`config.mk`:
```
export PLATFORM = ihp-sg13g2
export DESIGN_NAME = instr_fetch
export DESIGN_NICKNAME = d
export VERILOG_FILES = /design/src/rtl/instr_fetch.sv
export SDC_FILE = /design/constraint.sdc
export NUM_CORES = 1
export LEC_CHECK = 0
export ABC_CLOCK_PERIOD_IN_PS = 1000
export BUFFER_PORTS_ARGS = -buffer_cell sg13g2_buf_2
export CORE_MARGIN = 18
export CORE_UTILIZATION = 45
export CTS_CLUSTER_DIAMETER = 120
export DETAILED_ROUTE_END_ITERATION = 6
export PLACE_DENSITY = 0.76
export SYNTH_ARGS = -nofsm -noshare
export SYNTH_HDL_FRONTEND = slang
export SYNTH_SLANG_ARGS = --single-unit
```
`constraint.sdc`:
```
create_clock -name clk -period 1 [get_ports clk]
set_input_delay 0.2 -clock clk [delete_from_list [all_inputs] [get_ports clk]]
set_output_delay 0.2 -clock clk [all_outputs]
set_load 0.1 [all_outputs]
```
`src/rtl/instr_fetch.sv`:
```
// Instruction fetch: issues program-memory reads and buffers decoded words in a 2-entry queue.
// Latency: memory data captured 1 cycle after issue; first out_valid 3 cycles after reset release.
// Backpressure: out_ready=0 holds the head stable; issue stops when queue plus in-flight read would exceed 2.
module instr_fetch #(
  parameter  int OPCODE_WIDTH = 5,
  parameter  int MEM_WIDTH    = 5,
  parameter  int PC_WIDTH     = 8,
  localparam int INSTR_WIDTH  = OPCODE_WIDTH + 3*(2+MEM_WIDTH)
) (
  input  logic                    clk,
  input  logic                    rst,
  output logic                    imem_en,
  output logic [PC_WIDTH-1:0]     imem_addr,
  input  logic [INSTR_WIDTH-1:0]  imem_data,
  input  logic                    jump_en,
  input  logic [PC_WIDTH-1:0]     jump_addr,
  input  logic                    halt,
  output logic                    out_valid,
  input  logic                    out_ready,
  output logic [OPCODE_WIDTH-1:0] op_code,
  output logic [1:0]              dest_choice,
  output logic [MEM_WIDTH-1:0]    dest_addr,
  output logic [1:0]              source1_choice,
  output logic [MEM_WIDTH-1:0]    source1_addr,
  output logic [1:0]              source2_choice,
  output logic [MEM_WIDTH-1:0]    source2_addr,
  output logic [PC_WIDTH-1:0]     pc_out
);

  localparam int ENTRY_W = INSTR_WIDTH + PC_WIDTH;

  // Field positions inside the instruction word (LSB side first)
  localparam int S2A_LSB = 0;
  localparam int S2C_LSB = MEM_WIDTH;
  localparam int S1A_LSB = MEM_WIDTH + 2;
  localparam int S1C_LSB = 2*MEM_WIDTH + 2;
  localparam int DA_LSB  = 2*MEM_WIDTH + 4;
  localparam int DC_LSB  = 3*MEM_WIDTH + 4;
  localparam int OP_LSB  = 3*MEM_WIDTH + 6;

  localparam logic [1:0] IDLE   = 2'd0;
  localparam logic [1:0] RUN    = 2'd1;
  localparam logic [1:0] HALTED = 2'd2;

  logic [1:0]          state;
  logic [PC_WIDTH-1:0] pc;
  logic [PC_WIDTH-1:0] inflight_pc;
  logic                inflight;
  logic [ENTRY_W-1:0]  fifo_mem [2];
  logic                head;
  logic [1:0]          count;

  logic                transfer;
  logic                room;
  logic                issue;
  logic                capture;
  logic                tail;
  logic [ENTRY_W-1:0]  head_entry;
  logic [INSTR_WIDTH-1:0] head_instr;

  assign out_valid = (count != 2'd0);
  assign transfer  = out_valid & out_ready;

  // Room exists when buffered + in-flight words, less the one leaving now, stays below 2.
  assign room = ({1'b0, count} + {2'b00, inflight}) < (3'd2 + {2'b00, transfer});

  // Halt gates issue directly so no read goes out on the cycle halt is first raised.
  assign issue     = (state == RUN) & ~halt & ~jump_en & room;
  assign imem_en   = issue;
  assign imem_addr = pc;

  // A redirect throws away the response of the read issued before it.
  assign capture = inflight & ~jump_en;

  // With count in {0,1} at capture time, the free slot is head offset by count.
  assign tail = head ^ count[0];

  // Control FSM: one idle cycle out of reset, then run/halt by the halt level.
  always_ff @(posedge clk or negedge rst) begin
    if (!rst) begin
      state <= IDLE;
    end else begin
      case (state)
        IDLE:    state <= RUN;
        RUN:     if (halt)  state <= HALTED;
        HALTED:  if (!halt) state <= RUN;
        default: state <= IDLE;
      endcase
    end
  end

  // Program counter and the single outstanding-read tracker.
  always_ff @(posedge clk or negedge rst) begin
    if (!rst) begin
      pc          <= '0;
      inflight    <= 1'b0;
      inflight_pc <= '0;
    end else if (jump_en) begin
      pc       <= jump_addr;
      inflight <= 1'b0;
    end else begin
      inflight <= issue;
      if (issue) begin
        pc          <= pc + {{(PC_WIDTH-1){1'b0}}, 1'b1};
        inflight_pc <= pc;
      end
    end
  end

  // Two-entry queue of {instruction, pc}; flushed on redirect.
  always_ff @(posedge clk or negedge rst) begin
    if (!rst) begin
      head        <= 1'b0;
      count       <= 2'd0;
      fifo_mem[0] <= '0;
      fifo_mem[1] <= '0;
    end else if (jump_en) begin
      head  <= 1'b0;
      count <= 2'd0;
    end else begin
      if (capture) fifo_mem[tail] <= {imem_data, inflight_pc};
      if (transfer) head <= ~head;
      count <= count + {1'b0, capture} - {1'b0, transfer};
    end
  end

  // Head entry drives the decoded outputs; everything reads zero while empty.
  always_comb begin
    head_entry = '0;
    if (out_valid) head_entry = fifo_mem[head];
  end

  assign head_instr     = head_entry[ENTRY_W-1:PC_WIDTH];
  assign pc_out         = head_entry[PC_WIDTH-1:0];
  assign op_code        = head_instr[OP_LSB +: OPCODE_WIDTH];
  assign dest_choice    = head_instr[DC_LSB +: 2];
  assign dest_addr      = head_instr[DA_LSB +: MEM_WIDTH];
  assign source1_choice = head_instr[S1C_LSB +: 2];
  assign source1_addr   = head_instr[S1A_LSB +: MEM_WIDTH];
  assign source2_choice = head_instr[S2C_LSB +: 2];
  assign source2_addr   = head_instr[S2A_LSB +: MEM_WIDTH];

endmodule

```
==> results.json, run 1 <==
{
  "status": "finished, violations left",
  "violations": "max-fanout violations, negative setup slack",
  "final_cell_mix": "dfrbpq_1 (81), mux2_1 (78), buf_16 (51), buf_2 (51), buf_8 (50)",
  "fin_nets": 566,
  "clockBufferDepth": 2,
  "ys_types": 25,
  "fillers": 615,
  "cts_tree": "built",
  "switching_share_pct": 23.1,
  "overflow": 0,
  "combPwrFrac_pct": 27.1,
  "end_kind": "output pin",
  "dieHeight_um": 165,
  "rsz0062_at_grt": "true",
  "row_count": 34,
  "multi_input_area_um2": 3120,
  "clock-sinks": 90,
  "critPathLaunchType": "register",
  "slew_violations": 0,
  "layout_setup_ws_ns": -0.476,
  "die_w_um": 165,
  "finalCriticalPeriod_ns": 1.48,
  "pwr-share-clk_pct": 17.0,
  "drc": 0,
  "num_antenna_cells": 0,
  "dieArea_um2": 27400,
  "power_leakage_nw": 453,
  "antenna_found_initial": 0,
  "power_density_nw_per_um2": 1110,
  "final_common_cell": "dfrbpq_1",
  "coreArea_um2": 16600,
  "drv_fanout": 1,
  "start_util_pct": 45.5,
  "setup_viol": 120,
  "cts-root-buf": "buf_4",
  "gp_congestion": 0.512,
  "synth_seq_cells": 90,
  "final_core_util_pct": 72.2,
  "drv_cap": 0,
  "drtPass1Iterations": 4,
  "portBuffers": 82,
  "vias": 3159,
  "fin_skew_ns": 0.00526,
  "ir_drop_mv": 12.6,
  "whs_ns": 0.0321,
  "avgRoutedWirePerCell_um": 28.4,
  "p_seq_share_pct": 55.9,
  "nWellTaps": 0,
  "h-tree-depth": 4,
  "worst_slew_pin_slew_ns": 0.191,
  "metal3_length_um": 6750,
  "area_growth_pct": 58.9,
  "avgSynthCellArea_um2": 21.3,
  "yosysSeqAreaShare_pct": 58.4,
  "grt_max_degree": 17,
  "path_max_fanout": 3,
  "crit_required_ns": 0.80,
  "clk_pin_slew_ns": 0.04,
  "min_period_over_period_pct": 148,
  "power_mw": 13.3,
  "seq_area_um2": 4430,
  "hold_viol_final": 0,
  "intPower_mw": 10.2,
  "wl_metal4_um": 246,
  "netSwitchingPower_mw": 3.07,
  "slew_headroom_pct": 92.4,
  "initialDrtViolationCount": 140,
  "post_synth_instance_area_um2": 7540,
  "cts_buffers": 17,
  "clk_latency_ns": 0.34,
  "drt_wl_total_um": 15300,
  "critPathArrivalTime_ns": 1.28,
  "synth_nets": 394,
  "grt_pass1_wl_um": 24000,
  "max_freq_ghz": 0.677,
  "ant_nets": 0,
  "grt_usage_pct": 7.86,
  "grt_pass1_vias": 3500,
  "via_per_inst": 5.85,
  "hold_path.class": "input port to register",
  "crit_type": "register to output pin",
  "synthCells": 355,
  "drive_gt1_share_pct": 38.9,
  "post-dp-hpwl_um": 11100,
  "yosys_warnings": 1,
  "metal2_length_um": 8320,
  "io_pins": 83
}
-- synthesized netlist by cell type, drive strengths merged --
cell type  instances  share of area (%)
nand2             41                3.9
nand2b            35                4.3
nor2b              6               0.77
xor2               8                1.5
o21ai              9                1.1
nor2               2               0.19
and4               3               0.58
nand3              2               0.24
nor3               2               0.34
a21o               1               0.17
and3               1               0.17
mux2              78                 19
and2               4               0.48
buf               23                2.7
inv                3               0.22
dfrbpq            90                 58
a21oi             35                4.2
or2                1               0.12
nand4              7                1.0
xnor2              4               0.77
-- critical path: stages (launching register included) --
cell and delay (ns):
dfrbpq_2 0.19, nor2b_2 0.09, o21ai_1 0.14, nand3_1 0.15, or2_1 0.17, buf_8 0.10, inv_16 0.03, buf_16 0.07
-- sequential cells by signal (all words and copies together), names as in the netlist --
name	cells
count	2
fifo_mem	68
head	1
imem_addr	8
inflight	1
inflight_pc	8
state	2
-- metrics by stage --
step	std cells	area (um2)	TNS [ns]	setup slack, ns
2_1_floorplan	355	7950	-0.965	-0.162
3_3_place_gp	488	10600	-1.87	-0.0974
3_5_place_dp	490	10600	-3.71	-0.165
4_1_cts	537	11700	-19.35	-0.446
5_1_grt	540	12000	-29.16	-0.565
6_report	540	12000	-19.52	-0.476
-- cell families after synthesis --
group | count (synthesis) | synth area share [%]
buffers and inverters | 26 | 2.91
xor gates and xnor gates | 12 | 2.31
DFF | 90 | 58.4
and+or+nand+nor | 104 | 12.1
AOI/OAI and AO/OA | 45 | 5.46
muxes | 78 | 18.8
-- power groups by stage --
stage                     clock [mW]  sequential [mW]  combinational, mW
after CTS                       2.30             7.45               3.50
final                           2.26             7.45               3.61
after global placement             0             7.43               3.12
after floorplan                    0             7.48               1.94
after detailed placement           0             7.50               3.21
after global routing            2.44             7.56               3.83
-- layer usage --
layer   part of all wire, %  track usage (%)  vias to the layer above
Metal4                  1.6            0.135                        0
Metal3                   44             12.4                       57
Metal2                   54             19.8                     1447
Metal1                    -                -                     1655
Metal5                    0                0                        -
-- worst paths after layout --
kind | startpoint | endpoint | slack [ns] | cells after the start
max | count[0] | imem_en | -0.48 | 7
min | jump_addr[7] | imem_addr[7] | 0.03 | 3
max reg2reg | count[0] | inflight_pc[1] | -0.18 | 7
min reg2reg | fifo_mem[6] | fifo_mem[6] | 0.32 | 1
max in group asynchronous | rst | fifo_mem[59] | 0.54 | 3
min in group asynchronous | rst | fifo_mem[3] | 0.12 | 1
-- final cells by class --
type / instances / share of cell area, %
flip-flops and latches: 90 / 36.9
repair buffers: 176 / 32.6
multi-input cells: 239 / 26.0
clock buffers: 26 / 3.81
inverters: 3 / 0.424
clock inverters: 6 / 0.272
-- repair_timing --
action                                  4_1_cts  5_1_grt
resized for setup                            57       29
pin swaps                                    10       14
endpoints found under the setup margin       92      128
setup buffers                                19        6
hold buffers                                  0        0
No activity file was read; power rests on OpenSTA's default activity.
==> run 2: changes to the inputs <==
Settings changed: CTS_BUF_LIST from default to sg13g2_buf_8 sg13g2_buf_16, SETUP_SLACK_MARGIN from default to 0.2.
==> results.json, run 2 (same netlist as run 1, synthesis figures left out) <==
{
  "status": "finished, violations left",
  "violations": "max-fanout violations, negative setup slack",
  "ant_nets": 0,
  "cpMaxStageDelayCell": "dfrbpq_2",
  "layout_setup_ws_ns": -0.436,
  "whs_ns": 0.0809,
  "critPathArrivalTime_ns": 1.60,
  "final_common_cell": "dfrbpq_1",
  "avgRoutedWirePerCell_um": 29.7,
  "start_util_pct": 45.5,
  "clk_pin_slew_ns": 0.03,
  "drt_wl_total_um": 16500,
  "drc": 0,
  "dpl.cell_count": 488,
  "max_freq_ghz": 0.696,
  "grt_usage_pct": 8.37,
  "num_antenna_cells": 0,
  "h-tree-depth": 4,
  "cts_buffers": 17,
  "grt_pass1_vias": 3491,
  "clockBufferDepth": 2,
  "power_leakage_nw": 422,
  "gp_congestion": 0.518,
  "top_register": "fifo_mem",
  "slew_violations": 0,
  "ir_drop_mv": 27.8,
  "wl_metal4_um": 207,
  "via_per_inst": 5.74,
  "final_core_util_pct": 77.5,
  "coreArea_um2": 16600,
  "nWellTaps": 0,
  "path_common_cell": "buf_1",
  "dieHeight_um": 165,
  "hold_viol_final": 0,
  "final_cell_mix": "dfrbpq_1 (79), mux2_1 (78), buf_16 (76), buf_2 (49), buf_1 (44)",
  "dieArea_um2": 27400,
  "largest_reg_flops": 68,
  "grt_max_degree": 17,
  "fin_skew_ns": 0.00246,
  "metal3_length_um": 6790,
  "initialDrtViolationCount": 204,
  "finalInstanceArea_um2": 12900,
  "rsz0062_at_grt": "true",
  "crit_chain": "nor2b_2 -> o21ai_1 -> nand3_1 -> buf_1 -> buf_1 -> buf_1 -> buf_1 -> buf_1 -> buf_1 -> buf_1 -> buf_2 -> xor2_1 -> o21ai_1",
  "drv_fanout": 1,
  "fillers": 567,
  "worst_slew_pin_slew_ns": 0.227,
  "metal2_length_um": 9500,
  "setup_tns_ns": -23.01,
  "crit_required_ns": 1.16,
  "path_max_fanout": 3,
  "drv_cap": 0,
  "finalCriticalPeriod_ns": 1.44,
  "clock-sinks": 90,
  "final_cells": 556,
  "cts-root-buf": "buf_8",
  "critPathLaunchType": "register",
  "power_density_nw_per_um2": 1160,
  "antenna_found_initial": 0,
  "placed_cell_area_um2": 10700,
  "slew_headroom_pct": 90.9,
  "clk_latency_ns": 0.29,
  "portBuffers": 82,
  "setup_viol": 121,
  "overflow": 0,
  "hold_path.class": "input port to register",
  "area_growth_pct": 70.6,
  "end_kind": "register",
  "post-place-ws_ns": -0.198,
  "io_pins": 83,
  "drtPass1Iterations": 4,
  "drive_gt1_share_pct": 41.5,
  "cts_tree": "built",
  "grt_pass1_wl_um": 25100,
  "critPathMaxStageDelay_ns": 0.19,
  "row_count": 34,
  "fin_nets": 583,
  "vias": 3189,
  "die_w_um": 165,
  "crit_type": "register to register",
  "post-dp-hpwl_um": 11200,
  "min_period_over_period_pct": 144,
  "power_mw": 15.0
}
-- run 2: cell types whose count changed in the layout (fill, tap and decap cells not counted), sizes merged --
cell  before  now
buf      202  210
inv        9   17
-- run 2: layout make-up --
| cell class | count | area, um2 | share of cell area [%] |
|---|---|---|---|
| Clock inverter | 14 | 76.2 | 0.592 |
| Multi-Input combinational cell | 239 | 3150 | 24.5 |
| Sequential cell | 90 | 4430 | 34.4 |
| Clock buffer | 17 | 749 | 5.82 |
| Timing Repair Buffer | 193 | 4400 | 34.2 |
| Inverter | 3 | 58.1 | 0.451 |
-- run 2: metal layers --
layer   vias to the layer above  share of wire (%)  global-route usage, %
Metal4                        0                1.3                      0
Metal3                       35                 41                   12.0
Metal1                     1691                  -                      -
Metal5                        -                  0                      0
Metal2                     1463                 58                   22.7
-- run 2: path summary, 6_finish.rpt --
path | cells past startpoint | from | endpoint | slack [ns]
min in group asynchronous | 1 | rst | state[1] | 0.16
max in group asynchronous | 3 | rst | fifo_mem[30] | 0.45
setup reg to reg | 13 | count[0] | imem_addr[0] | -0.44
hold reg to reg | 1 | fifo_mem[7] | fifo_mem[7] | 0.32
setup / recovery | 13 | count[0] | imem_addr[0] | -0.44
hold / removal | 3 | jump_addr[7] | imem_addr[7] | 0.08
-- run 2: power breakdown --
part / total, mW / switching, mW / internal, mW
sequential: 7.51 / 0.594 / 6.91
clock: 3.58 / 1.14 / 2.43
combinational: 3.88 / 1.66 / 2.22
total: 15.0 / 3.40 / 11.6
-- run 2: repair_timing --
item / in CTS / in global routing
setup buffers: 29 / 8
hold buffers: 0 / 0
setup endpoints to repair: 130 / 132
gates resized for setup: 94 / 9
cloned: 0 / 0
pin swaps: 20 / 8
-- run 2: critical path: cells and delay by family (launching register included) --
kind,cells,cell delay [ns]
AO/OA/AOI/OAI,2,0.25
XOR/XNOR,1,0.10
buffers and inverters,8,0.53
flip-flops,1,0.19
AND/OR/NAND/NOR,2,0.24
